Note: the PDK is modified. The flow below ran on ASAP7 with modified .lib files, in which the cells' delays, pin capacitances and power were randomly rescaled. The results are therefore not those of the original ASAP7. The other PDK files (.lef, .gds, wire RC) are unchanged.

**src/rtl/processor_stage2_if.sv**
```systemverilog
// Opcode constants shared across the pipeline, and the stage-2 port bundle.
// The master side is the surrounding pipeline; stage 2 itself uses the slave side.
package processor_stage2_pkg;
  localparam logic [3:0] OP_NOP              = 4'd0;
  localparam logic [3:0] OP_REG_MOV          = 4'd1;
  localparam logic [3:0] OP_REG_ADD          = 4'd2;
  localparam logic [3:0] OP_REG_ADD_IMM8     = 4'd3;
  localparam logic [3:0] OP_LOAD_FROM_MEMORY = 4'd4;
  localparam logic [3:0] OP_WRITE_TO_MEMORY  = 4'd5;
  localparam logic [3:0] OP_CALL             = 4'd6;
  localparam logic [3:0] OP_RETURN           = 4'd7;
  localparam logic [3:0] OP_WAIT             = 4'd8;
  localparam logic [3:0] OP_JUMP             = 4'd9;
endpackage

interface processor_stage2_if #(
  parameter int ADDR_SIZE = 18,
  parameter int WORD_SIZE = 18
);
  logic                 in_valid;
  logic [WORD_SIZE-1:0] in_code_word;
  logic [ADDR_SIZE-1:0] in_ip;
  logic                 stall;
  logic [2:0]           reg_read_addr0;
  logic [2:0]           reg_read_addr1;
  logic [WORD_SIZE-1:0] reg_read_data0;
  logic [WORD_SIZE-1:0] reg_read_data1;
  logic                 wb_enable;
  logic [2:0]           wb_addr;
  logic [WORD_SIZE-1:0] wb_data;
  logic                 flush;
  logic [ADDR_SIZE-1:0] mem_addr;
  logic                 mem_write_enable;
  logic [WORD_SIZE-1:0] mem_write_data;
  logic                 no_operation;
  logic [WORD_SIZE-1:0] alu_data0;
  logic [WORD_SIZE-1:0] alu_data1;
  logic [WORD_SIZE-1:0] data1_plus_imm8;
  logic [WORD_SIZE-1:0] code_word;
  logic [ADDR_SIZE-1:0] ip;
  logic [ADDR_SIZE-1:0] ip_plus_one;

  modport slave (
    input  in_valid, in_code_word, in_ip, reg_read_data0, reg_read_data1,
           wb_enable, wb_addr, wb_data, flush,
    output stall, reg_read_addr0, reg_read_addr1, mem_addr, mem_write_enable,
           mem_write_data, no_operation, alu_data0, alu_data1, data1_plus_imm8,
           code_word, ip, ip_plus_one
  );

  modport master (
    output in_valid, in_code_word, in_ip, reg_read_data0, reg_read_data1,
           wb_enable, wb_addr, wb_data, flush,
    input  stall, reg_read_addr0, reg_read_addr1, mem_addr, mem_write_enable,
           mem_write_data, no_operation, alu_data0, alu_data1, data1_plus_imm8,
           code_word, ip, ip_plus_one
  );
endinterface

```
**src/rtl/processor_stage2.sv**
```systemverilog
// Decode/operand-fetch stage: forwards stage-3 writeback, issues data-memory access,
// registers operands for stage 3 one cycle later; stalls stage 1 only while in OP_WAIT.
module processor_stage2
  import processor_stage2_pkg::*;
#(
  parameter int ADDR_SIZE = 18,
  parameter int WORD_SIZE = 18
) (
  input  logic              clock,
  input  logic              reset,
  processor_stage2_if.slave bus
);

  typedef enum logic [1:0] {ST_RUN, ST_WAIT, ST_KILL} state_t;

  state_t               state_q, state_d;
  logic [7:0]           wait_cnt_q, wait_cnt_d;
  logic                 no_operation_q, no_operation_d;
  logic [WORD_SIZE-1:0] alu_data0_q, alu_data0_d;
  logic [WORD_SIZE-1:0] alu_data1_q, alu_data1_d;
  logic [WORD_SIZE-1:0] data1_plus_imm8_q, data1_plus_imm8_d;
  logic [WORD_SIZE-1:0] code_word_q, code_word_d;
  logic [ADDR_SIZE-1:0] ip_q, ip_d;
  logic [ADDR_SIZE-1:0] ip_plus_one_q, ip_plus_one_d;

  logic [3:0]           op;
  logic [2:0]           rx, ry;
  logic [7:0]           imm8;
  logic [WORD_SIZE-1:0] imm_sext;
  logic [WORD_SIZE-1:0] fwd0, fwd1, addr;
  logic                 accept;

  assign op       = bus.in_code_word[17:14];
  assign rx       = bus.in_code_word[13:11];
  assign ry       = bus.in_code_word[10:8];
  assign imm8     = bus.in_code_word[7:0];
  assign imm_sext = {{(WORD_SIZE-8){imm8[7]}}, imm8};

  assign fwd0 = (bus.wb_enable && bus.wb_addr == rx) ? bus.wb_data : bus.reg_read_data0;
  assign fwd1 = (bus.wb_enable && bus.wb_addr == ry) ? bus.wb_data : bus.reg_read_data1;
  assign addr = fwd1 + imm_sext;

  // flush already excludes accept, so a store can never issue alongside a kill.
  assign accept = bus.in_valid && (state_q == ST_RUN) && !bus.flush;

  assign bus.reg_read_addr0   = rx;
  assign bus.reg_read_addr1   = ry;
  assign bus.mem_addr         = addr[ADDR_SIZE-1:0];
  assign bus.mem_write_data   = fwd0;
  assign bus.mem_write_enable = accept && (op == OP_WRITE_TO_MEMORY) && !reset;
  assign bus.stall            = (state_q == ST_WAIT) && !reset;

  always_comb begin
    state_d    = state_q;
    wait_cnt_d = wait_cnt_q;
    unique case (state_q)
      ST_RUN: begin
        if (bus.flush) begin
          state_d = ST_KILL;
        end else if (accept && op == OP_WAIT && imm8 != 8'd0) begin
          state_d    = ST_WAIT;
          wait_cnt_d = imm8;
        end
      end
      ST_WAIT: begin
        if (bus.flush) begin
          state_d    = ST_KILL;
          wait_cnt_d = 8'd0;
        end else begin
          wait_cnt_d = wait_cnt_q - 8'd1;
          if (wait_cnt_q <= 8'd1) begin
            state_d    = ST_RUN;
            wait_cnt_d = 8'd0;
          end
        end
      end
      ST_KILL: state_d = bus.flush ? ST_KILL : ST_RUN;
      default: state_d = ST_RUN;
    endcase
  end

  always_comb begin
    no_operation_d    = !accept;
    alu_data0_d       = alu_data0_q;
    alu_data1_d       = alu_data1_q;
    data1_plus_imm8_d = data1_plus_imm8_q;
    code_word_d       = code_word_q;
    ip_d              = ip_q;
    ip_plus_one_d     = ip_plus_one_q;
    if (accept) begin
      alu_data0_d       = fwd0;
      alu_data1_d       = fwd1;
      data1_plus_imm8_d = addr;
      code_word_d       = bus.in_code_word;
      ip_d              = bus.in_ip;
      ip_plus_one_d     = bus.in_ip + ADDR_SIZE'(1);
    end
  end

  always_ff @(posedge clock) begin
    if (reset) begin
      state_q           <= ST_RUN;
      wait_cnt_q        <= 8'd0;
      no_operation_q    <= 1'b1;
      alu_data0_q       <= '0;
      alu_data1_q       <= '0;
      data1_plus_imm8_q <= '0;
      code_word_q       <= '0;
      ip_q              <= '0;
      ip_plus_one_q     <= '0;
    end else begin
      state_q           <= state_d;
      wait_cnt_q        <= wait_cnt_d;
      no_operation_q    <= no_operation_d;
      alu_data0_q       <= alu_data0_d;
      alu_data1_q       <= alu_data1_d;
      data1_plus_imm8_q <= data1_plus_imm8_d;
      code_word_q       <= code_word_d;
      ip_q              <= ip_d;
      ip_plus_one_q     <= ip_plus_one_d;
    end
  end

  assign bus.no_operation    = no_operation_q;
  assign bus.alu_data0       = alu_data0_q;
  assign bus.alu_data1       = alu_data1_q;
  assign bus.data1_plus_imm8 = data1_plus_imm8_q;
  assign bus.code_word       = code_word_q;
  assign bus.ip              = ip_q;
  assign bus.ip_plus_one     = ip_plus_one_q;

endmodule

```
**src/flat_wrapper.sv**
```systemverilog
// flat-port wrapper written by rule: the top's interface ports become plain ports
module processor_stage2_flat import processor_stage2_pkg::*;
#(
  parameter int ADDR_SIZE = 18,
  parameter int WORD_SIZE = 18
)
  (clock, reset, bus_in_valid, bus_in_code_word, bus_in_ip, bus_reg_read_data0, bus_reg_read_data1, bus_wb_enable, bus_wb_addr, bus_wb_data, bus_flush, bus_stall, bus_reg_read_addr0, bus_reg_read_addr1, bus_mem_addr, bus_mem_write_enable, bus_mem_write_data, bus_no_operation, bus_alu_data0, bus_alu_data1, bus_data1_plus_imm8, bus_code_word, bus_ip, bus_ip_plus_one);
  processor_stage2_if #(.ADDR_SIZE(ADDR_SIZE), .WORD_SIZE(WORD_SIZE)) bus_i ();
  input  logic clock;
  input  logic reset;
  input wire logic [$bits(bus_i.in_valid)-1:0] bus_in_valid;
  input wire logic [$bits(bus_i.in_code_word)-1:0] bus_in_code_word;
  input wire logic [$bits(bus_i.in_ip)-1:0] bus_in_ip;
  input wire logic [$bits(bus_i.reg_read_data0)-1:0] bus_reg_read_data0;
  input wire logic [$bits(bus_i.reg_read_data1)-1:0] bus_reg_read_data1;
  input wire logic [$bits(bus_i.wb_enable)-1:0] bus_wb_enable;
  input wire logic [$bits(bus_i.wb_addr)-1:0] bus_wb_addr;
  input wire logic [$bits(bus_i.wb_data)-1:0] bus_wb_data;
  input wire logic [$bits(bus_i.flush)-1:0] bus_flush;
  output wire logic [$bits(bus_i.stall)-1:0] bus_stall;
  output wire logic [$bits(bus_i.reg_read_addr0)-1:0] bus_reg_read_addr0;
  output wire logic [$bits(bus_i.reg_read_addr1)-1:0] bus_reg_read_addr1;
  output wire logic [$bits(bus_i.mem_addr)-1:0] bus_mem_addr;
  output wire logic [$bits(bus_i.mem_write_enable)-1:0] bus_mem_write_enable;
  output wire logic [$bits(bus_i.mem_write_data)-1:0] bus_mem_write_data;
  output wire logic [$bits(bus_i.no_operation)-1:0] bus_no_operation;
  output wire logic [$bits(bus_i.alu_data0)-1:0] bus_alu_data0;
  output wire logic [$bits(bus_i.alu_data1)-1:0] bus_alu_data1;
  output wire logic [$bits(bus_i.data1_plus_imm8)-1:0] bus_data1_plus_imm8;
  output wire logic [$bits(bus_i.code_word)-1:0] bus_code_word;
  output wire logic [$bits(bus_i.ip)-1:0] bus_ip;
  output wire logic [$bits(bus_i.ip_plus_one)-1:0] bus_ip_plus_one;
  assign bus_i.in_valid = bus_in_valid;
  assign bus_i.in_code_word = bus_in_code_word;
  assign bus_i.in_ip = bus_in_ip;
  assign bus_i.reg_read_data0 = bus_reg_read_data0;
  assign bus_i.reg_read_data1 = bus_reg_read_data1;
  assign bus_i.wb_enable = bus_wb_enable;
  assign bus_i.wb_addr = bus_wb_addr;
  assign bus_i.wb_data = bus_wb_data;
  assign bus_i.flush = bus_flush;
  assign bus_stall = bus_i.stall;
  assign bus_reg_read_addr0 = bus_i.reg_read_addr0;
  assign bus_reg_read_addr1 = bus_i.reg_read_addr1;
  assign bus_mem_addr = bus_i.mem_addr;
  assign bus_mem_write_enable = bus_i.mem_write_enable;
  assign bus_mem_write_data = bus_i.mem_write_data;
  assign bus_no_operation = bus_i.no_operation;
  assign bus_alu_data0 = bus_i.alu_data0;
  assign bus_alu_data1 = bus_i.alu_data1;
  assign bus_data1_plus_imm8 = bus_i.data1_plus_imm8;
  assign bus_code_word = bus_i.code_word;
  assign bus_ip = bus_i.ip;
  assign bus_ip_plus_one = bus_i.ip_plus_one;
  processor_stage2 #(.ADDR_SIZE(ADDR_SIZE), .WORD_SIZE(WORD_SIZE)) u_core (.clock(clock), .reset(reset), .bus(bus_i));
endmodule
```
**config.mk**
```make
export PLATFORM = asap7
export DESIGN_NAME = processor_stage2_flat
export DESIGN_NICKNAME = d
export VERILOG_FILES = /design/src/rtl/processor_stage2_if.sv /design/src/rtl/processor_stage2.sv /design/src/flat_wrapper.sv
export SDC_FILE = /design/constraint.sdc
export NUM_CORES = 1
export LEC_CHECK = 0
export BC_NLDM_LIB_FILES = /design/modified/asap7sc7p5t_AO_RVT_FF_nldm_211120.lib /design/modified/asap7sc7p5t_INVBUF_RVT_FF_nldm_220122.lib /design/modified/asap7sc7p5t_OA_RVT_FF_nldm_211120.lib /design/modified/asap7sc7p5t_SIMPLE_RVT_FF_nldm_211120.lib /design/modified/asap7sc7p5t_SEQ_RVT_FF_nldm_220123.lib
export BUFFER_PORTS_ARGS = -buffer_cell BUFx2_ASAP7_75t_R
export CORE_UTILIZATION = 55
export CORNER = BC
export CTS_BUF_LIST = BUFx2_ASAP7_75t_R BUFx4_ASAP7_75t_R BUFx8_ASAP7_75t_R
export DETAILED_ROUTE_END_ITERATION = 16
export PLACE_DENSITY = 0.84
export SKIP_CTS_REPAIR_TIMING = 1
export SYNTH_ARGS = -nofsm -noshare
export SYNTH_HDL_FRONTEND = slang
export SYNTH_SLANG_ARGS = --single-unit
```
**constraint.sdc**
```tcl
# times in ps, capacitances in fF
create_clock -name clock -period 662 [get_ports clock]
set_input_delay 66.2 -clock clock [delete_from_list [all_inputs] [get_ports clock]]
set_output_delay 66.2 -clock clock [all_outputs]
set_load 1 [all_outputs]
```
**asap7_excerpts/config.mk**
```make
# From asap7/config.mk (excerpt)
# A value set with ?= is a default, which the design's own settings replace.
export DONT_USE_CELLS          = *x1p*_ASAP7* *xp*_ASAP7*
export DONT_USE_CELLS          += SDF* ICG*
export IO_PLACER_H             ?= M4
export IO_PLACER_V             ?= M5
export PLACE_DENSITY ?= 0.60
export MIN_ROUTING_LAYER       ?= M2
export MIN_CLK_ROUTING_LAYER   ?= M4
export MAX_ROUTING_LAYER       ?= M7
```
**asap7_excerpts/tech.lef**
```lef
# From asap7/lef/asap7_tech_1x_201209.lef (excerpt)
LAYER M2
  TYPE ROUTING ;
  DIRECTION HORIZONTAL ;
  WIDTH 0.018 ;
  PITCH 0.045 0.036 ;
END M2
LAYER M3
  TYPE ROUTING ;
  DIRECTION VERTICAL ;
  PITCH 0.036 ;
  WIDTH 0.018 ;
END M3
LAYER M4
  TYPE ROUTING ;
  DIRECTION HORIZONTAL ;
  PITCH 0.048 ;
  WIDTH 0.024 ;
END M4
LAYER M5
  TYPE ROUTING ;
  DIRECTION VERTICAL ;
  PITCH 0.048 ;
  WIDTH 0.024 ;
END M5
LAYER M6
  TYPE ROUTING ;
  DIRECTION HORIZONTAL ;
  PITCH 0.064 ;
  WIDTH 0.032 ;
END M6
LAYER M7
  TYPE ROUTING ;
  DIRECTION VERTICAL ;
  PITCH 0.064 ;
  WIDTH 0.032 ;
  TYPE ROUTING ;
  DIRECTION VERTICAL ;
END M7
# From asap7/lef/asap7sc7p5t_28_R_1x_220121a.lef (excerpt)
SITE asap7sc7p5t
  CLASS CORE ;
  SIZE 0.054 BY 0.270 ;
END asap7sc7p5t
```
**asap7_excerpts/setRC.tcl**
```tcl
# From asap7/setRC.tcl (excerpt)
# kohm/um and fF/um, for estimates until the routed wires are extracted.
set_layer_rc -layer M2 -resistance 4.62311E-02 -capacitance 1.84542E-01
set_layer_rc -layer M3 -resistance 3.63251E-02 -capacitance 1.53955E-01
set_layer_rc -layer M4 -resistance 2.03083E-02 -capacitance 1.89434E-01
set_layer_rc -layer M5 -resistance 1.93005E-02 -capacitance 1.71593E-01
set_layer_rc -layer M6 -resistance 1.18619E-02 -capacitance 1.76146E-01
set_layer_rc -layer M7 -resistance 1.25311E-02 -capacitance 1.47030E-01
set_wire_rc -signal -resistance 3.23151E-02 -capacitance 1.73323E-01
set_wire_rc -clock -resistance 5.13971E-02 -capacitance 1.44549E-01
```
**asap7_excerpts/modified/cells.lib**
```liberty
/* modified .lib: these are not the original PDK's values */
/* An excerpt, not the whole library; the values are the modified ones that the flow read. It holds,
   for a selection of cell families, the type with the most instances after synthesis of the first
   run. Some cells of the worst setup path after layout of the first run are included. Delay tables
   are given for some arcs of that path, cut to the rows and columns near its slews and loads. Where
   several tables fit an arc's edges, the slowest sets its delay; tables that set no delay on this
   path are left out. The other tables are samples, cut to their first index points. Units and
   nominal conditions, the same in each file, are given once. Everything else is left out. */
/* /design/modified/asap7sc7p5t_AO_RVT_FF_nldm_211120.lib (modified) */
library (asap7sc7p5t_AO_RVT_FF_nldm_211120) {
  delay_model : table_lookup;
  capacitive_load_unit (1,ff);
  leakage_power_unit : "1pW";
  time_unit : "1ps";
  voltage_unit : "1V";
  nom_voltage : 0.77;
  lu_table_template (delay_template_7x7_x1) {
    variable_1 : input_net_transition;
    variable_2 : total_output_net_capacitance;
  }
  cell (AO21x1_ASAP7_75t_R) {
    area : 0.08748;
    leakage_power () {
      value : 109.9;
    }
    pin (Y) {
      direction : output;
      function : "(A1 * A2) + (B)";
    }
    pin (A1) {
      direction : input;
      capacitance : 0.620008;
      rise_capacitance : 0.620008;
      fall_capacitance : 0.611597;
    }
    pin (A2) {
      direction : input;
      capacitance : 0.634173;
      rise_capacitance : 0.634173;
      fall_capacitance : 0.634001;
    }
    pin (B) {
      direction : input;
      capacitance : 0.634463;
      rise_capacitance : 0.626818;
      fall_capacitance : 0.634463;
    }
  }
  cell (AO21x2_ASAP7_75t_R) {
    area : 0.10206;
    pin (Y) {
      direction : output;
      function : "(A1 * A2) + (B)";
      timing () {
        related_pin : "A1";
        timing_sense : positive_unate;
        timing_type : combinational;
        cell_fall (delay_template_7x7_x1) {
          index_1 ("20, 40, 80, 160");
          index_2 ("1.44, 2.88, 5.76");
          values ( \
            "22.0523, 24.496, 28.6071", \
            "27.2385, 29.7824, 33.9619", \
            "34.4954, 37.1322, 41.4537", \
            "44.6912, 47.6139, 52.1209" \
          );
        }
      }
    }
    pin (A1) {
      direction : input;
      capacitance : 0.619635;
      rise_capacitance : 0.619635;
      fall_capacitance : 0.612907;
    }
    pin (A2) {
      direction : input;
      capacitance : 0.635558;
      rise_capacitance : 0.635482;
      fall_capacitance : 0.635558;
    }
    pin (B) {
      direction : input;
      capacitance : 0.635811;
      rise_capacitance : 0.628616;
      fall_capacitance : 0.635811;
    }
  }
}
/* /design/modified/asap7sc7p5t_INVBUF_RVT_FF_nldm_220122.lib (modified) */
library (asap7sc7p5t_INVBUF_RVT_FF_nldm_211120) {
  lu_table_template (delay_template_7x7_x1) {
    variable_1 : input_net_transition;
    variable_2 : total_output_net_capacitance;
  }
  cell (BUFx2_ASAP7_75t_R) {
    area : 0.0729;
    leakage_power () {
      value : 198.311;
    }
    pin (Y) {
      direction : output;
      function : "A";
      timing () {
        related_pin : "A";
        timing_sense : positive_unate;
        timing_type : combinational;
        cell_rise (delay_template_7x7_x1) {
          index_1 ("5, 10");
          index_2 ("1.44, 2.88, 5.76, 11.52, 23.04");
          values ( \
            "9.36809, 11.0564, 14.0502, 19.715, 30.8511", \
            "10.4938, 12.1778, 15.1734, 20.8372, 31.9702" \
          );
        }
      }
    }
    pin (A) {
      direction : input;
      capacitance : 0.813629;
      rise_capacitance : 0.813629;
      fall_capacitance : 0.813155;
    }
  }
  cell (INVx1_ASAP7_75t_R) {
    area : 0.04374;
    leakage_power () {
      value : 61.9708;
    }
    pin (Y) {
      direction : output;
      function : "!A";
      timing () {
        related_pin : "A";
        timing_sense : negative_unate;
        timing_type : combinational;
        cell_fall (delay_template_7x7_x1) {
          index_1 ("20, 40, 80");
          index_2 ("2.88, 5.76");
          values ( \
            "13.3538, 19.7618", \
            "17.3857, 25.3424", \
            "22.3395, 33.133" \
          );
        }
      }
    }
    pin (A) {
      direction : input;
      capacitance : 0.738413;
      rise_capacitance : 0.738372;
      fall_capacitance : 0.738413;
    }
  }
}
/* /design/modified/asap7sc7p5t_OA_RVT_FF_nldm_211120.lib (modified) */
library (asap7sc7p5t_OA_RVT_FF_nldm_211120) {
  lu_table_template (delay_template_7x7_x1) {
    variable_1 : input_net_transition;
    variable_2 : total_output_net_capacitance;
  }
  power_lut_template (power_template_7x7_x1) {
    variable_1 : input_transition_time;
    variable_2 : total_output_net_capacitance;
  }
  cell (OA211x2_ASAP7_75t_R) {
    area : 0.11664;
    leakage_power () {
      value : 240.615;
    }
    pin (Y) {
      direction : output;
      function : "(A1 * B * C) + (A2 * B * C)";
      internal_power () {
        related_pin : "C";
        when : "(!A1 * A2 * B)";
        rise_power (power_template_7x7_x1) {
          index_1 ("5, 10, 20");
          index_2 ("1.44, 2.88");
          values ( \
            "0.266058, 0.273013", \
            "0.263591, 0.270311", \
            "0.260528, 0.266206" \
          );
        }
      }
    }
    pin (A1) {
      direction : input;
      capacitance : 0.822572;
      rise_capacitance : 0.815691;
      fall_capacitance : 0.822572;
    }
    pin (A2) {
      direction : input;
      capacitance : 0.867037;
      rise_capacitance : 0.866502;
      fall_capacitance : 0.867037;
    }
    pin (B) {
      direction : input;
      capacitance : 0.664266;
      rise_capacitance : 0.664266;
      fall_capacitance : 0.654042;
    }
    pin (C) {
      direction : input;
      capacitance : 0.679837;
      rise_capacitance : 0.679837;
      fall_capacitance : 0.667496;
    }
  }
  cell (OAI21x1_ASAP7_75t_R) {
    area : 0.11664;
    pin (Y) {
      direction : output;
      function : "(!A1 * !A2) + (!B)";
      timing () {
        related_pin : "A1";
        timing_sense : negative_unate;
        timing_type : combinational;
        cell_fall (delay_template_7x7_x1) {
          index_1 ("10, 20");
          index_2 ("1.44, 2.88, 5.76");
          values ( \
            "8.77754, 12.0087, 18.2393", \
            "10.1534, 13.836, 20.2822" \
          );
        }
      }
    }
    pin (A1) {
      direction : input;
      capacitance : 1.8836;
      rise_capacitance : 1.8836;
      fall_capacitance : 1.86188;
    }
    pin (A2) {
      direction : input;
      capacitance : 1.63996;
      rise_capacitance : 1.63797;
      fall_capacitance : 1.63996;
    }
    pin (B) {
      direction : input;
      capacitance : 2.09591;
      rise_capacitance : 2.09497;
      fall_capacitance : 2.09591;
    }
  }
}
/* /design/modified/asap7sc7p5t_SIMPLE_RVT_FF_nldm_211120.lib (modified) */
library (asap7sc7p5t_SIMPLE_RVT_FF_nldm_250407) {
  lu_table_template (delay_template_7x7) {
    variable_1 : input_net_transition;
    variable_2 : total_output_net_capacitance;
  }
  power_lut_template (power_template_7x7) {
    variable_1 : input_transition_time;
    variable_2 : total_output_net_capacitance;
  }
  cell (AND2x2_ASAP7_75t_R) {
    area : 0.08748;
    cell_leakage_power : 96.8729;
    leakage_power () {
      value : 96.8729;
    }
    pin (Y) {
      direction : output;
      function : "(A * B)";
      timing () {
        related_pin : "A";
        timing_sense : positive_unate;
        timing_type : combinational;
        cell_rise (delay_template_7x7) {
          index_1 ("5, 10, 20");
          index_2 ("1.44, 2.88, 5.76");
          values ( \
            "15.9792, 18.7153, 23.4351", \
            "17.0457, 19.7792, 24.4928", \
            "18.9492, 21.6972, 26.4248" \
          );
        }
      }
    }
    pin (A) {
      direction : input;
      capacitance : 0.639046;
      rise_capacitance : 0.639046;
      fall_capacitance : 0.626287;
    }
    pin (B) {
      direction : input;
      capacitance : 0.652022;
      rise_capacitance : 0.651037;
      fall_capacitance : 0.652022;
    }
  }
  cell (FAx1_ASAP7_75t_R) {
    area : 0.20412;
    pin (CON) {
      direction : output;
      function : "(!A * !B) + (!A * !CI) + (!B * !CI)";
      timing () {
        related_pin : "CI";
        timing_sense : negative_unate;
        timing_type : combinational;
        when : "(!A * B)";
        cell_rise (delay_template_7x7) {
          index_1 ("10, 20");
          index_2 ("0.72, 1.44, 2.88");
          values ( \
            "14.0062, 17.6791, 24.8471", \
            "16.903, 20.5594, 27.7349" \
          );
        }
      }
    }
    pin (SN) {
      direction : output;
      function : "(A * B * !CI) + (A * !B * CI) + (!A * B * CI) + (!A * !B * !CI)";
    }
    pin (A) {
      direction : input;
      capacitance : 2.00241;
      rise_capacitance : 2.00241;
      fall_capacitance : 2.00057;
    }
    pin (B) {
      direction : input;
      capacitance : 2.19714;
      rise_capacitance : 2.19394;
      fall_capacitance : 2.19714;
    }
    pin (CI) {
      direction : input;
      capacitance : 1.61826;
      rise_capacitance : 1.61606;
      fall_capacitance : 1.61826;
    }
  }
  cell (MAJx2_ASAP7_75t_R) {
    area : 0.13122;
    cell_leakage_power : 142.974;
    leakage_power () {
      value : 142.974;
    }
    pin (Y) {
      direction : output;
      function : "(A * B) + (A * C) + (B * C)";
    }
    pin (A) {
      direction : input;
      capacitance : 0.646887;
      rise_capacitance : 0.646887;
      fall_capacitance : 0.646587;
    }
    pin (B) {
      direction : input;
      capacitance : 1.22569;
      rise_capacitance : 1.21486;
      fall_capacitance : 1.22569;
    }
    pin (C) {
      direction : input;
      capacitance : 1.05552;
      rise_capacitance : 1.05302;
      fall_capacitance : 1.05552;
    }
  }
  cell (NAND2x1_ASAP7_75t_R) {
    area : 0.08748;
    cell_leakage_power : 91.2785;
    leakage_power () {
      value : 91.2785;
    }
    pin (Y) {
      direction : output;
      function : "(!A) + (!B)";
      timing () {
        related_pin : "A";
        timing_sense : negative_unate;
        timing_type : combinational;
        cell_rise (delay_template_7x7) {
          index_1 ("5, 10");
          index_2 ("0.72, 1.44");
          values ( \
            "5.58356, 7.02518", \
            "6.76367, 8.2139" \
          );
        }
      }
      internal_power () {
        related_pin : "B";
        rise_power (power_template_7x7) {
          index_1 ("5, 10");
          index_2 ("0.72, 1.44");
          values ( \
            "0.31079, 0.339794", \
            "0.283459, 0.308623" \
          );
        }
      }
    }
    pin (A) {
      direction : input;
      capacitance : 1.38109;
      rise_capacitance : 1.38109;
      fall_capacitance : 1.338;
    }
    pin (B) {
      direction : input;
      capacitance : 1.3831;
      rise_capacitance : 1.38104;
      fall_capacitance : 1.3831;
    }
  }
  cell (NOR2x1_ASAP7_75t_R) {
    area : 0.08748;
    cell_leakage_power : 82.5712;
    leakage_power () {
      value : 82.5712;
    }
    pin (Y) {
      direction : output;
      function : "(!A * !B)";
      timing () {
        related_pin : "A";
        timing_sense : negative_unate;
        timing_type : combinational;
        cell_rise (delay_template_7x7) {
          index_1 ("5, 10");
          index_2 ("0.72, 1.44");
          values ( \
            "5.28561, 6.75721", \
            "6.23502, 7.75359" \
          );
        }
      }
    }
    pin (A) {
      direction : input;
      capacitance : 1.06765;
      rise_capacitance : 1.0317;
      fall_capacitance : 1.06765;
    }
    pin (B) {
      direction : input;
      capacitance : 1.08211;
      rise_capacitance : 1.08211;
      fall_capacitance : 1.08019;
    }
  }
  cell (OR2x2_ASAP7_75t_R) {
    area : 0.08748;
    cell_leakage_power : 206.122;
    leakage_power () {
      value : 206.122;
    }
    pin (Y) {
      direction : output;
      function : "(A) + (B)";
    }
    pin (A) {
      direction : input;
      capacitance : 0.591343;
      rise_capacitance : 0.578356;
      fall_capacitance : 0.591343;
    }
    pin (B) {
      direction : input;
      capacitance : 0.589203;
      rise_capacitance : 0.589203;
      fall_capacitance : 0.588615;
    }
  }
  cell (OR4x1_ASAP7_75t_R) {
    area : 0.10206;
    pin (Y) {
      direction : output;
      function : "(A) + (B) + (C) + (D)";
      timing () {
        related_pin : "A";
        timing_sense : positive_unate;
        timing_type : combinational;
        cell_fall (delay_template_7x7) {
          index_1 ("20, 40");
          index_2 ("5.76, 11.52, 23.04");
          values ( \
            "42.1663, 56.712, 84.4558", \
            "47.4732, 62.0417, 89.8101" \
          );
        }
      }
    }
    pin (A) {
      direction : input;
      capacitance : 0.676638;
      rise_capacitance : 0.676638;
      fall_capacitance : 0.675041;
    }
    pin (B) {
      direction : input;
      capacitance : 0.632054;
      rise_capacitance : 0.620208;
      fall_capacitance : 0.632054;
    }
    pin (C) {
      direction : input;
      capacitance : 0.630704;
      rise_capacitance : 0.617656;
      fall_capacitance : 0.630704;
    }
    pin (D) {
      direction : input;
      capacitance : 0.649356;
      rise_capacitance : 0.63517;
      fall_capacitance : 0.649356;
    }
  }
  cell (XNOR2x2_ASAP7_75t_R) {
    area : 0.16038;
    cell_leakage_power : 311.817;
    leakage_power () {
      value : 311.817;
    }
    pin (Y) {
      direction : output;
      function : "(A * B) + (!A * !B)";
      timing () {
        related_pin : "A";
        timing_sense : non_unate;
        timing_type : combinational;
        cell_rise (delay_template_7x7) {
          index_1 ("10, 20");
          index_2 ("1.44, 2.88");
          values ( \
            "21.234, 23.4386", \
            "23.1955, 25.3973" \
          );
        }
      }
    }
    pin (A) {
      direction : input;
      capacitance : 1.63418;
      rise_capacitance : 1.6245;
      fall_capacitance : 1.63418;
    }
    pin (B) {
      direction : input;
      capacitance : 1.53165;
      rise_capacitance : 1.53165;
      fall_capacitance : 1.38651;
    }
  }
}
/* /design/modified/asap7sc7p5t_SEQ_RVT_FF_nldm_220123.lib (modified) */
library (asap7sc7p5t_SEQ_RVT_FF_nldm_220123) {
  lu_table_template (delay_template_7x7) {
    variable_1 : input_net_transition;
    variable_2 : total_output_net_capacitance;
  }
  power_lut_template (passive_power_template_7x1) {
    variable_1 : input_transition_time;
  }
  cell (DFFHQNx1_ASAP7_75t_R) {
    area : 0.2916;
    leakage_power () {
      value : 168.782;
    }
    pin (QN) {
      direction : output;
      function : "IQN";
      timing () {
        related_pin : "CLK";
        timing_sense : non_unate;
        timing_type : rising_edge;
        cell_rise (delay_template_7x7) {
          index_1 ("5, 10, 20");
          index_2 ("0.72, 1.44");
          values ( \
            "25.6537, 28.1855", \
            "26.8491, 29.3507", \
            "28.7977, 31.331" \
          );
        }
      }
    }
    pin (CLK) {
      direction : input;
      capacitance : 0.730814;
      rise_capacitance : 0.724429;
      fall_capacitance : 0.730814;
      internal_power () {
        when : "(!D * !QN)";
        fall_power (passive_power_template_7x1) {
          index_1 ("5, 10, 20");
          values ( \
            "0.459861, 0.456149, 0.452845" \
          );
        }
      }
    }
    pin (D) {
      direction : input;
      capacitance : 0.86989;
      rise_capacitance : 0.86989;
      fall_capacitance : 0.866958;
    }
    ff (IQN,IQNN) {
      clocked_on : "CLK";
      next_state : "!D";
    }
  }
}
```
# results with the modified .lib
Yosys cells after proc, flatten, opt, wreduce, memory -nomap -nowiden
Cells that the tools add are included.
- add/sub/neg operators: 3
- magnitude comparators: 1
- equal/unequal tests: 10
- mux-type cells: 13
- reduce and logical (&&, ||, !) cells: 17
- operator list (operator ; number):
    2-to-1 mux 18 bit ; 2
    2-to-1 mux 8 bit ; 4
    adder 18 x 1 -> 18 bit (second input constant) ; 1
    adder 18 bit ; 1
    one-hot mux 8 bit (2 select lines) ; 1
    2-to-1 mux 2 bit ; 5
    logical AND 1 bit ; 9
    less-or-equal comparator 8 x 1 -> 1 bit (second input constant) ; 1
    nonzero test 8 bit ; 1
    subtractor 8 x 1 -> 8 bit (second input constant) ; 1
    equality test 3 bit ; 2
    != test 3 bit (second input constant) ; 2
    one-hot mux 2 bit (3 select lines) ; 1
    equality test 4 x 3 -> 1 bit (second input constant) ; 1
    equality test 4 bit (second input constant) ; 1
    != test 2 bit (second input constant) ; 2
    zero test 1 bit ; 3
    AND reduction 3 bit ; 1
    equality test 2 x 1 -> 1 bit (second input constant) ; 1
    equality test 2 bit (second input constant) ; 1
    zero test 2 bit ; 1
    AND reduction 2 bit ; 1
    nonzero test 2 bit ; 1
- register bits after elaboration: 119
- bits of input ports: 98
- output and inout bits: 153

Logic depth before layout (Yosys ltp)
Gate-level depths: netlist of the first run.
- depth after elaboration: 8
- depth in mapped cells: 14

Least setup slack after synthesis of the first run
No wires, ideal clock.
- path type: input-to-output
- from: in bus_wb_addr[2]
- to: out bus_mem_addr[14]
- arrival time: 369.3 ps
- required time: 595.8 ps
- path slack: 226.5 ps
- cell stages on the path: 14
- path buffers: 4
- path through: XOR2x2 OR4x1 BUFx3 BUFx2 BUFx2 BUFx2 AO21x1 FAx1 OA211x2 OA211x2 OAI21x1 AO21x2 AO21x1 XNOR2x2
- word-level cells in the longest chain between the ends: 4
- RTL lines (element ; RTL line ; source):
    start: declaration ; flat_wrapper.sv:17 ; input wire logic [$bits(bus_i.wb_addr)-1:0] bus_wb_addr;
    equality test 3 bit ; processor_stage2.sv:40 ; assign fwd1 = (bus.wb_enable && bus.wb_addr == ry) ? bus.wb_data : bus.reg_read_data1;
    logical AND 1 bit ; processor_stage2.sv:40 ;
    2-to-1 mux 18 bit ; processor_stage2.sv:40 ;
    via u_core.fwd1[1] ; processor_stage2.sv:30 ; logic [WORD_SIZE-1:0] fwd0, fwd1, addr;
    adder 18 bit ; processor_stage2.sv:41 ; assign addr = fwd1 + imm_sext;
    end: declaration ; flat_wrapper.sv:23 ; output wire logic [$bits(bus_i.mem_addr)-1:0] bus_mem_addr;
The timed path passes the listed nets, and every way through them passes these cells.

Worst setup path after layout of the first run
- from: in bus_wb_enable
- to: out bus_mem_addr[14]
- word-level cells in the longest chain between the ends: 3
- RTL lines (element ; RTL line ; source):
    start: declaration ; flat_wrapper.sv:16 ; input wire logic [$bits(bus_i.wb_enable)-1:0] bus_wb_enable;
    logical AND 1 bit ; processor_stage2.sv:40 ;
    2-to-1 mux 18 bit ; processor_stage2.sv:40 ;
    adder 18 bit ; processor_stage2.sv:41 ;
No other way between the ends.

Use of the excerpt's cells after synthesis of the first run
- cells by type (cell ; number ; total area (µm²)):
    INVx1 ; 127 ; 5.555
    DFFHQNx1 ; 119 ; 34.700
    OA211x2 ; 99 ; 11.547
    NAND2x1 ; 83 ; 7.261
    AO21x1 ; 65 ; 5.686
    BUFx2 ; 59 ; 4.301
    AND2x2 ; 56 ; 4.899
    NOR2x1 ; 34 ; 2.974
    OR2x2 ; 33 ; 2.887
    XNOR2x2 ; 32 ; 5.132
    OAI21x1 ; 5 ; 0.583
    MAJx2 ; 4 ; 0.525
    OR4x1 ; 4 ; 0.408
    AO21x2 ; 3 ; 0.306
    FAx1 ; 1 ; 0.204
    types not in the excerpt (28) ; 168 ; 21.112
    total ; 892 ; 108.082

Worst setup path after layout of the first run, arc by arc
Loads are pin plus wire capacitance. Wire resistance can move a delay away from a plain table lookup.
- path type: input-to-output
- arrival at the input port: 66.2 ps
- arc by arc (cell ; arc ; transitions ; input wire delay (ps) ; input slew (ps) ; output load (fF) ; cell delay (ps)):
    BUFx2 ; A->Y ; rise->rise ; 0.1 ; 0.3 ; 16.14 ; 21.7
    INVx1 ; A->Y ; rise->fall ; 2.3 ; 40.4 ; 4.19 ; 21.0
    OR4x1 ; A->Y ; fall->fall ; 0.1 ; 28.1 ; 23.01 ; 84.4
    AO21x2 ; A1->Y ; fall->fall ; 4.1 ; 130.2 ; 3.47 ; 44.5
    FAx1 ; CI->CON ; fall->rise ; 0.3 ; 16.3 ; 2.73 ; 25.9
    OA211x2 ; A1->Y ; rise->rise ; 0.2 ; 43.6 ; 3.47 ; 34.5
    OA211x2 ; A1->Y ; rise->rise ; 0.4 ; 18.3 ; 2.02 ; 25.8
    OAI21x1 ; A1->Y ; rise->fall ; 0.2 ; 13.0 ; 3.57 ; 13.7
    AO21x2 ; A1->Y ; fall->fall ; 0.8 ; 26.7 ; 5.36 ; 29.5
    AO21x1 ; A1->Y ; fall->fall ; 0.4 ; 18.7 ; 1.84 ; 21.4
    XNOR2x2 ; A->Y ; fall->rise ; 0.2 ; 13.3 ; 0.83 ; 20.9
    BUFx2 ; A->Y ; rise->rise ; 0.0 ; 6.9 ; 1.26 ; 9.5
- arrival time: 428.4 ps
- required time: 595.8 ps
- path slack: 167.4 ps

# results with the modified .lib
==> results of run 1 <==
-- cells in the mapped netlist, types with 8 or more instances --
cell type,n,area share
AND2x2,56,0.045
AND3x1,18,0.015
AND5x1,20,0.022
AO21x1,65,0.053
AO32x1,8,0.0086
AOI21x1,16,0.017
BUFx2,59,0.040
DFFHQNx1,119,0.32
INVx1,127,0.051
NAND2x1,83,0.067
NOR2x1,34,0.028
OA211x2,99,0.11
OA21x2,20,0.019
OR2x2,33,0.027
OR3x1,13,0.011
XNOR2x2,32,0.047
XOR2x2,14,0.021
-- power groups by stage --
| stage | Sequential, mW | Clock (mW) | Combinational, mW |
|---|---|---|---|
| floorplan | 0.200 | 0 | 0.168 |
| global placement | 0.201 | 0 | 0.243 |
| detailed placement | 0.201 | 0 | 0.244 |
| CTS | 0.196 | 0.318 | 0.245 |
| global route | 0.197 | 0.328 | 0.254 |
| finish | 0.196 | 0.316 | 0.246 |
-- layout make-up --
class                      instances  share of cell area
sequential                       119              0.2660
clock inverter                    15             0.01945
timing repair buffer             254              0.1428
clock buffer                      17             0.02224
tap                              102             0.02280
multi-input combinational        583              0.4840
inverter                         127             0.04269
-- sequential cells by signal (all words and copies together), names as in the netlist --
signal and cells:
u_core.bus.data1_plus_imm8 18, u_core.bus.code_word 18, u_core.state_q 2, u_core.bus.ip_plus_one 18, u_core.bus.ip 18, u_core.wait_cnt_q 8
u_core.bus.alu_data0 18, u_core.bus.no_operation 1, u_core.bus.alu_data1 18
-- kinds of logic after synthesis --
family	count (synthesis)
flops	119
buf+inv	190
simple gates	286
xor+xnor	49
compound gates	243
fa+ha+maj	5
-- final timing paths --
path / startpoint / end / depth (start not counted)
max: bus_wb_enable / bus_mem_addr[14] / 12
max reg2reg: u_core.state_q[0] / u_core.wait_cnt_q[4] / 7
min: u_core.bus.ip_plus_one[0] / u_core.bus.ip_plus_one[0] / 1
min reg2reg: u_core.bus.ip_plus_one[0] / u_core.bus.ip_plus_one[0] / 1
-- layout by cell type, fill, tap and decap left out, types with 5 or more instances in the layout --
cell	n
AND2x2	56
AND3x1	18
AND4x1	6
AND5x1	20
AO211x2	7
AO21x1	65
AO221x1	6
AO32x1	8
AOI211x1	7
AOI21x1	16
BUFx2	250
BUFx8	16
DFFHQNx1	119
INVx1	126
INVx4	6
NAND2x1	83
NOR2x1	34
OA211x2	99
OA21x2	20
OAI21x1	5
OR2x2	33
OR3x1	13
OR5x1	7
XNOR2x2	32
XOR2x2	14
-- through the flow --
step	utilization	area (µm²)	std cells	power (mW)
finish	0.6774	130.5	1217	0.7576
global route	0.6774	130.5	1217	0.7785
CTS	0.6774	130.5	1217	0.7590
detailed placement	0.6492	125.0	1185	0.4450
global placement	0.6492	125.0	1185	0.4438
floorplan	-	108.1	892	0.3684
-- per-layer routing --
layer / vias up / GRT usage
M1: 3455 / -
M2: 4587 / 0.2639
M3: 622 / 0.2346
M4: 150 / 0.04612
M5: 0 / 0.05070
M6: 0 / 0
M7: - / 0
==> key figures, run 1 <==
Cells and area
  – Multi-input gate area: 63.15 µm²
  – Nets: 1201
  – Fraction of layout instances using a drive strength above 1: 0.5094
  – ANT cells: 0
  – Sequential cell area: 34.70 µm²
  – Area grow syn2layout: 20.71%
  – Fill count: slightly above 1000

STA
  – Final setup viols: 0
  – Sum of negative setup slack: 0 ps
  – Tmin final: approximately 500 ps
  – Fin Hold WS: approximately 34 ps
  – Final period util: 0.7471
  – Max frequency: 2022 MHz
  – Slew headroom: 0.2208
  – Slew @ Worst Pin: 249.4 ps
  – Final slew viol count: 0
  – Clock skew: between 2 and 3 ps
  – Hold Vio Cnt, Final: 0
  – RSZ-0062 raised after global routing: no
  – Final WS setup: 167.4 ps

Logic synthesis
  – Simple-gate area share of the yosys netlist: 0.2465
  – Library cells used by synthesis: 43
  – Netlist Area Pre-Place: between 100 and 150 µm²
  – Syn nets: 991
  – Ys flop type: DFFHQNx1
  – Main combinational cell family by area after synthesis: compound AO/OA/AOI/OAI gates
  – #FFs+latches synth: about 120
  – Fraction of registers with async set/reset: 0
  – Adder-cell area share of the yosys netlist: 0.006745
  – Seq/Total Area, Yosys: 0.3211
  – Synthesis Warnings: 1
  – Cells after Synth: 892
  – XOR/XNOR share of the synthesized area: 0.07311
  – Compound-Gate Fraction of Synth Area: 0.2577
  – Synth Area per Inst: between 0.1 and 0.15 µm²

Floorplan
  – Top-Level Pins: 251
  – Initial Util: 0.5612
  – Die area: ~260 µm²
  – Die Y: roughly 16 µm
  – Die X: 16.02 µm
  – Row cnt: 51
  – Core area: 192.6 µm²

CTS
  – H-tree levels: 4
  – Clock Latency Late Sink: between 40 and 50 ps
  – CTS max path bufs: 2
  – Worst-path clk slew: 11 ps
  – CTS sink cnt: between 100 and 150
  – Clock root buffer: BUFx4
  – CTS buffer count: 17
  – CTS tree: built

Power
  – Maximum VDD drop: 1.877 mV
  – Switching Fraction: 0.3918
  – P per Cell Area: 5807 nW/µm²
  – P_leak: 139.5 nW
  – P_int: roughly 0.46 mW
  – Comb pwr share: 0.324
  – Clock network power share: 0.417
  – Sw power: 0.2968 mW
  – Seq pwr share: 0.259

Worst setup path
  – CP endpoint kind: output pin
  – Critical Path AT: 428 ps
  – Slowest CP cell: OR4x1
  – Worst setup SP type: input pin
  – Crit-path max FO: 24
  – Max stage delay on crit path: 84 ps
  – Cell family with most CP delay: compound AO/OA/AOI/OAI gates
  – Crit-path cells: BUFx2, INVx1, OR4x1, AO21x2, FAx1, OA211x2, OA211x2, OAI21x1, AO21x2, AO21x1, XNOR2x2, BUFx2
  – WP buf/inv: 3
  – CP required: about 600 ps
  – Setup CP Type: input pin to output pin
  – R2R Setup Slk: 308 ps

Drt
  – Drt initial violations: about 240
  – Top sig layer: M5
  – Detailed-route DRC error count: 0
  – WL/cell: between 2 and 2.5 µm
  – Final ANT Viol Nets: 0
  – Routed wl M4: 318 µm
  – Via density: 7.242
  – M3 wire len: 1.210 mm
  – M2 WL: 933 µm
  – Drt total wl: 2.611 mm
  – Vias: 8814
  – Detailed Routing Iterations Pass 1: 4

Placement
  – Place WS: 175.5 ps
  – GP Congestion: 0.5667
  – Input/output buffers: 250
  – HPWL after detailed placement: 1.993 mm

Global routing
  – GRT Residual Overflow: 0
  – Global-route wire length before repair: 4.078 mm
  – Vias in the first global route: 8238
  – Total track usage: 0.1216
  – Largest net degree at the start of global routing: 95

Run
  – MaxCap Viol Count: 0

Worst hold path
  – Hold Crit Class: flip-flop to flip-flop

Status
  – Status: finished clean
(Power assumes the default switching activity.)
==> run 2: changes to the inputs <==
Clock period 662 ps to 510 ps, I/O delays scaled along.
# results with the modified .lib
==> run 2 against run 1 <==
Total power increased by 32%; routed wire length fell by 0.54%; first-iteration DRC count rose by 39%; critical endpoint is now bus_mem_addr[13]; highest routed layer unchanged; flip-flop and latch count is the same.
==> key figures, run 2 (synthesized netlist as in run 1, its figures left out) <==
Status
  – Status: finished clean (unchanged)

STA
  – Max frequency: 2333 MHz
  – Hold Vio Cnt, Final: 0 (unchanged)
  – Final period util: 0.8406
  – Final slew viol count: 0 (unchanged)
  – Final setup viols: 0 (unchanged)
  – Sum of negative setup slack: 0 ps (unchanged)
  – Clock skew: 4.505 ps (was 2.992 ps)
  – RSZ-0062 raised after global routing: no (unchanged)
  – Tmin final: 428.7 ps
  – Slew headroom: 0.4536 (was 0.2208)
  – Final WS setup: 81.31 ps (was 167.4 ps)
  – Slew @ Worst Pin: 174.9 ps (was 249.4 ps)

Floorplan
  – Die Y: 16.02 µm (unchanged)
  – Initial Util: 0.5612 (unchanged)
  – Core area: 192.6 µm² (unchanged)
  – Die X: 16.02 µm (unchanged)
  – Die area: 256.6 µm² (unchanged)
  – Row cnt: 51 (unchanged)
  – Top-Level Pins: 251 (unchanged)

Run
  – MaxCap Viol Count: 0 (unchanged)

Cells and area
  – Commonest non-fill, non-tap cells in the layout: BUFx2 (250), INVx1 (126), DFFHQNx1 (119), OA211x2 (99), NAND2x1 (83) (unchanged)
  – Area grow syn2layout: 21.58% (was 20.71%)
  – Nets: 1203 (was 1201)
  – Most common cell after layout, fill and taps aside: BUFx2 (unchanged)
  – Fraction of layout instances using a drive strength above 1: 0.5103 (was 0.5094)
  – ANT cells: 0 (unchanged)

CTS
  – CTS tree: built (unchanged)
  – Clock Latency Late Sink: 47 ps (was 46 ps)
  – H-tree levels: 4 (unchanged)
  – CTS buffer count: 17 (unchanged)
  – CTS sink cnt: 119 (unchanged)
  – Clock root buffer: BUFx4 (unchanged)
  – Worst-path clk slew: 11 ps (about the same)
  – CTS max path bufs: 2 (unchanged)

Power
  – Maximum VDD drop: 3.039 mV (was 1.877 mV)
  – P per Cell Area: 7605 nW/µm² (was 5807 nW/µm²)
  – P_leak: 140.4 nW (was 139.5 nW)

Worst setup path
  – R2r endpoint: u_core.bus.alu_data1[4] (was u_core.wait_cnt_q[4])
  – Critical path destination: bus_mem_addr[13] (was bus_mem_addr[14])
  – CP required: 459 ps (was 596 ps)
  – RR Startpoint: u_core.state_q[0] (unchanged)
  – Worst setup SP type: input pin (unchanged)
  – Max stage delay on crit path: 33 ps (was 84 ps)
  – Reg2Reg Depth: 5 (was 7)
  – Crit-path max FO: 45 (was 24)
  – Top cell by count, worst path: BUFx2
  – Critical Path AT: 378 ps (was 428 ps)
  – CP endpoint kind: output pin (unchanged)
  – CP startpoint: bus_wb_enable (unchanged)
  – Slowest CP cell: OA211x2 (was OR4x1)
  – Crit-path cells: BUFx2, INVx1, OR4x1, BUFx3, AO211x2, AND5x2, OA211x2, OA31x2, AO21x2, AO32x1, XOR2x1, BUFx2 (was BUFx2, INVx1, OR4x1, AO21x2, FAx1, OA211x2, OA211x2, OAI21x1, AO21x2, AO21x1, XNOR2x2, BUFx2)
  – Setup CP Type: input pin to output pin (unchanged)
  – R2R Setup Slk: 208 ps (was 308 ps)

Drt
  – Detailed Routing Iterations Pass 1: 4 (unchanged)
  – Final ANT Viol Nets: 0 (unchanged)
  – Drt initial violations: 328 (was 236)
  – Vias: 8851 (was 8814)
  – WL/cell: 2.130 µm (was 2.145 µm)
  – Detailed-route DRC error count: 0 (unchanged)
  – Via density: 7.261 (was 7.242)
  – Drt total wl: 2.597 mm (was 2.611 mm)

Global routing
  – Global-route wire length before repair: 4.026 mm (was 4.078 mm)
  – GRT Residual Overflow: 0 (unchanged)
  – Largest net degree at the start of global routing: 95 (unchanged)
  – Total track usage: 0.1202 (was 0.1216)
  – Vias in the first global route: 8114 (was 8238)

Placement
  – Place WS: 88.95 ps (was 175.5 ps)
  – GP Congestion: 0.5616 (was 0.5667)
  – Input/output buffers: 250 (unchanged)
  – HPWL after detailed placement: 1.997 mm (was 1.993 mm)

Worst hold path
  – Hold Crit Class: input pin to flip-flop (was flip-flop to flip-flop)
run 2: cell types whose count changed in the layout (fill, tap and decap cells not counted):
| cell | change |
|---|---|
| INVx5 | +2 |
| CKINVDCx10 | +1 |
| CKINVDCx8 | +2 |
| BUFx3 | +2 |
| INVx3 | -1 |
| INVx4 | -4 |
run 2: critical path: cells and delay by family:
family / cells / cell delay, ps
buf+inv: 4 / 76
compound gates: 5 / 150
xor+xnor: 1 / 20
simple gates: 2 / 55
run 2: stage by stage:
| stage | instances | power, mW | area (µm²) | utilization | hold WS, ps |
|---|---|---|---|---|---|
| 2_1_floorplan | 892 | 0.4782 | 108.1 | - | 33.16 |
| 3_3_place_gp | 1187 | 0.5750 | 125.2 | 0.6501 | 34.27 |
| 3_5_place_dp | 1187 | 0.5765 | 125.2 | 0.6501 | 34.20 |
| 4_1_cts | 1219 | 1.002 | 131.4 | 0.6823 | 24.02 |
| 5_1_grt | 1219 | 1.027 | 131.4 | 0.6823 | 24.46 |
| 6_report | 1219 | 0.9994 | 131.4 | 0.6823 | 25.75 |
run 2: cell type report:
| class | instances | area (µm²) |
|---|---|---|
| flip-flops and latches | 119 | 34.70 |
| multi-input cells | 583 | 63.15 |
| repair buffers | 256 | 18.81 |
| clock inverters | 15 | 3.310 |
| fillers | 1035 | 61.18 |
| inverters | 127 | 5.570 |
| well taps | 102 | 2.974 |
| clock buffers | 17 | 2.901 |
run 2: routing by layer:
metal,routed length (µm),vias to the layer above,global-route usage
M1,-,3458,-
M7,0,-,0
M2,923,4642,0.2600
M6,0,0,0
M4,295,147,0.04416
M3,1241,604,0.2367
M5,136,0,0.04662
run 2: where the power goes:
| part | total [mW] | internal [mW] | switching [mW] |
|---|---|---|---|
| Sequential | 0.254 | 0.241 | 0.0135 |
| Clock | 0.428 | 0.196 | 0.231 |
| Combinational | 0.317 | 0.163 | 0.154 |
| Total | 0.999 | 0.600 | 0.399 |
run 2: worst min-delay path by stage:
stage	end	startpoint	cells after the start
after global placement	u_core.bus.ip_plus_one[0]	u_core.bus.ip_plus_one[0]	1
after detailed placement	u_core.bus.alu_data1[1]	u_core.bus.alu_data1[1]	1
after global routing	u_core.bus.ip_plus_one[0]	reset	2
final	u_core.bus.ip_plus_one[0]	reset	2
after CTS	u_core.wait_cnt_q[7]	reset	2
after floorplan	u_core.bus.alu_data1[1]	u_core.bus.alu_data1[1]	1
==> run 3: changes to the inputs <==
Settings changed: CORE_UTILIZATION 55 to 49, PLACE_DENSITY 0.84 to 0.8.
Clock period 510 ps to 380 ps, I/O delays scaled along.
# results with the modified .lib
==> run 3 against run 2 <==
Cell area is 0.94% higher; count of clock-buffer cells in the layout is the same; die area increased by 11%; clock skew down 0.45 ps; hold slack worse by 13 ps; combinational power grew 37%; routed wire length grew 2.1%; total power up 35%; cell count is 1.2% higher; flip-flop and latch count did not move; worst setup slack worse by 74 ps; sequential power rose by 34%.
==> key figures, run 3 (synthesized netlist as in run 1, its figures left out) <==
CTS
  – CTS sink cnt: 119 (unchanged)
  – CTS tree: built (unchanged)
  – Worst-path clk slew: 12 ps (was 11 ps)
  – CTS max path bufs: 2 (unchanged)
  – Clock root buffer: BUFx4 (unchanged)
  – Clock Latency Late Sink: 48 ps (was 47 ps)
  – CTS buffer count: 17 (unchanged)
  – H-tree levels: 4 (unchanged)

Worst setup path
  – Crit-path cells: BUFx2, XOR2x2, OR4x1, BUFx3, AO211x2, AND5x2, OA211x2, OA31x2, AO21x2, AO32x1, XOR2x1, BUFx2 (was BUFx2, INVx1, OR4x1, BUFx3, AO211x2, AND5x2, OA211x2, OA31x2, AO21x2, AO32x1, XOR2x1, BUFx2)
  – Worst setup SP type: input pin (unchanged)
  – R2R Setup Slk: 90 ps (was 208 ps)
  – Critical Path AT: 335 ps (was 378 ps)
  – Critical path destination: bus_mem_addr[13] (unchanged)
  – CP startpoint: bus_in_code_word[9] (was bus_wb_enable)
  – Max stage delay on crit path: 39 ps (was 33 ps)
  – Top cell by count, worst path: BUFx2 (unchanged)
  – CP required: 342 ps (was 459 ps)
  – Cell family with most CP delay: compound AO/OA/AOI/OAI gates (unchanged)
  – Setup CP Type: input pin to output pin (unchanged)
  – RR Startpoint: u_core.state_q[1] (was u_core.state_q[0])
  – WP buf/inv: 3 (was 4)
  – Reg2Reg Depth: 5 (unchanged)
  – Slowest CP cell: OR4x1 (was OA211x2)
  – Cell depth of the worst setup path: 12 (unchanged)
  – R2r endpoint: u_core.bus.code_word[8] (was u_core.bus.alu_data1[4])
  – Crit-path max FO: 18 (was 45)
  – CP endpoint kind: output pin (unchanged)

Global routing
  – Largest net degree at the start of global routing: 106 (was 95)
  – Global-route wire length before repair: 4.072 mm (was 4.026 mm)
  – Vias in the first global route: 8154 (was 8114)
  – GRT Residual Overflow: 0 (unchanged)
  – Total track usage: 0.1114 (was 0.1202)

Run
  – MaxCap Viol Count: 0 (unchanged)

Cells and area
  – Nets: 1212 (was 1203)
  – Fill count: 1197 (was 1035)
  – Cell Count, Final, Fillers Out: 1234 (was 1219)
  – Area grow syn2layout: 22.73% (was 21.58%)
  – Sequential cell area: 34.70 µm² (unchanged)
  – ANT cells: 0 (unchanged)
  – Post-route cell area: 132.6 µm² (was 131.4 µm²)
  – Most common cell after layout, fill and taps aside: BUFx2 (unchanged)
  – Fraction of layout instances using a drive strength above 1: 0.5142 (was 0.5103)
  – Commonest non-fill, non-tap cells in the layout: BUFx2 (250), INVx1 (126), DFFHQNx1 (119), OA211x2 (99), NAND2x1 (83) (unchanged)
  – Multi-input gate area: 63.15 µm² (unchanged)
  – Utilization after layout: 0.6149 (was 0.6823)

Placement
  – Placed Cells: 1202 (was 1187)
  – HPWL after detailed placement: 2.035 mm (was 1.997 mm)
  – Place WS: 10.33 ps (was 88.95 ps)
  – GP Congestion: 0.5860 (was 0.5616)
  – Input/output buffers: 250 (unchanged)
  – Placed Area: 126.2 µm² (was 125.2 µm²)

STA
  – Tmin final: 373.1 ps
  – Slew @ Worst Pin: 270.5 ps (was 174.9 ps)
  – Final setup viols: 0 (unchanged)
  – Fin Hold WS: 12.71 ps (was 25.75 ps)
  – Clock skew: 4.050 ps (was 4.505 ps)
  – Final slew viol count: 0 (unchanged)
  – Final period util: 0.9818
  – RSZ-0062 raised after global routing: no (unchanged)
  – Slew headroom: 0.1546 (was 0.4536)
  – Max frequency: 2680 MHz
  – Sum of negative setup slack: 0 ps (unchanged)
  – Hold Vio Cnt, Final: 0 (unchanged)
  – Final WS setup: 6.922 ps (was 81.31 ps)

Floorplan
  – Initial Util: 0.5010 (was 0.5612)
  – Top-Level Pins: 251 (unchanged)
  – Core area: 215.7 µm² (was 192.6 µm²)
  – Die X: 16.85 µm (was 16.02 µm)
  – Die Y: 16.85 µm (was 16.02 µm)
  – Die area: 284.0 µm² (was 256.6 µm²)
  – Row cnt: 54 (was 51)

Drt
  – WL/cell: 2.149 µm (was 2.130 µm)
  – Drt total wl: 2.652 mm (was 2.597 mm)
  – Via density: 7.226 (was 7.261)
  – Vias: 8917 (was 8851)
  – Drt initial violations: 132 (was 328)
  – Detailed Routing Iterations Pass 1: 5 (was 4)
  – Detailed-route DRC error count: 0 (unchanged)
  – Final ANT Viol Nets: 0 (unchanged)

Power
  – Maximum VDD drop: 3.642 mV (was 3.039 mV)
  – P per Cell Area: 10170 nW/µm² (was 7605 nW/µm²)
  – Total Power: 1.349 mW (was 0.9994 mW)
  – P_leak: 142.1 nW (was 140.4 nW)

Status
  – Status: finished clean (unchanged)

Worst hold path
  – Hold Crit Depth: 2 (unchanged)
  – Hold Crit Class: input pin to flip-flop (unchanged)
-- run 3: cell type report --
type / instances / share of cell area
inverters: 127 / 0.04199
clock buffers: 17 / 0.02187
well taps: 108 / 0.02374
flip-flops and latches: 119 / 0.2616
clock inverters: 15 / 0.02660
multi-input cells: 583 / 0.4760
repair buffers: 265 / 0.1482
-- run 3: metal layers --
layer / global-route usage / wire length (µm) / share of wire / up-vias
M1: - / - / - / 3478
M2: 0.2362 / 961 / 0.36 / 4698
M3: 0.2229 / 1263 / 0.48 / 598
M4: 0.04751 / 308 / 0.12 / 143
M5: 0.03702 / 118 / 0.044 / 0
M6: 0 / 0 / 0 / 0
M7: 0 / 0 / 0 / -
-- run 3: worst min path at each step --
stage / startpoint / endpoint / slack (ps)
after floorplan: u_core.bus.alu_data1[1] / u_core.bus.alu_data1[1] / 33
after global placement: u_core.bus.ip_plus_one[0] / u_core.bus.ip_plus_one[0] / 34
after detailed placement: u_core.bus.ip_plus_one[0] / u_core.bus.ip_plus_one[0] / 34
after CTS: reset / u_core.wait_cnt_q[7] / 11
after global routing: reset / u_core.wait_cnt_q[7] / 11
final: reset / u_core.wait_cnt_q[7] / 13
-- run 3: report_power, final --
group | internal [mW] | switching [mW]
registers | 0.323 | 0.0180
clock network | 0.264 | 0.311
logic | 0.225 | 0.209
total | 0.811 | 0.538
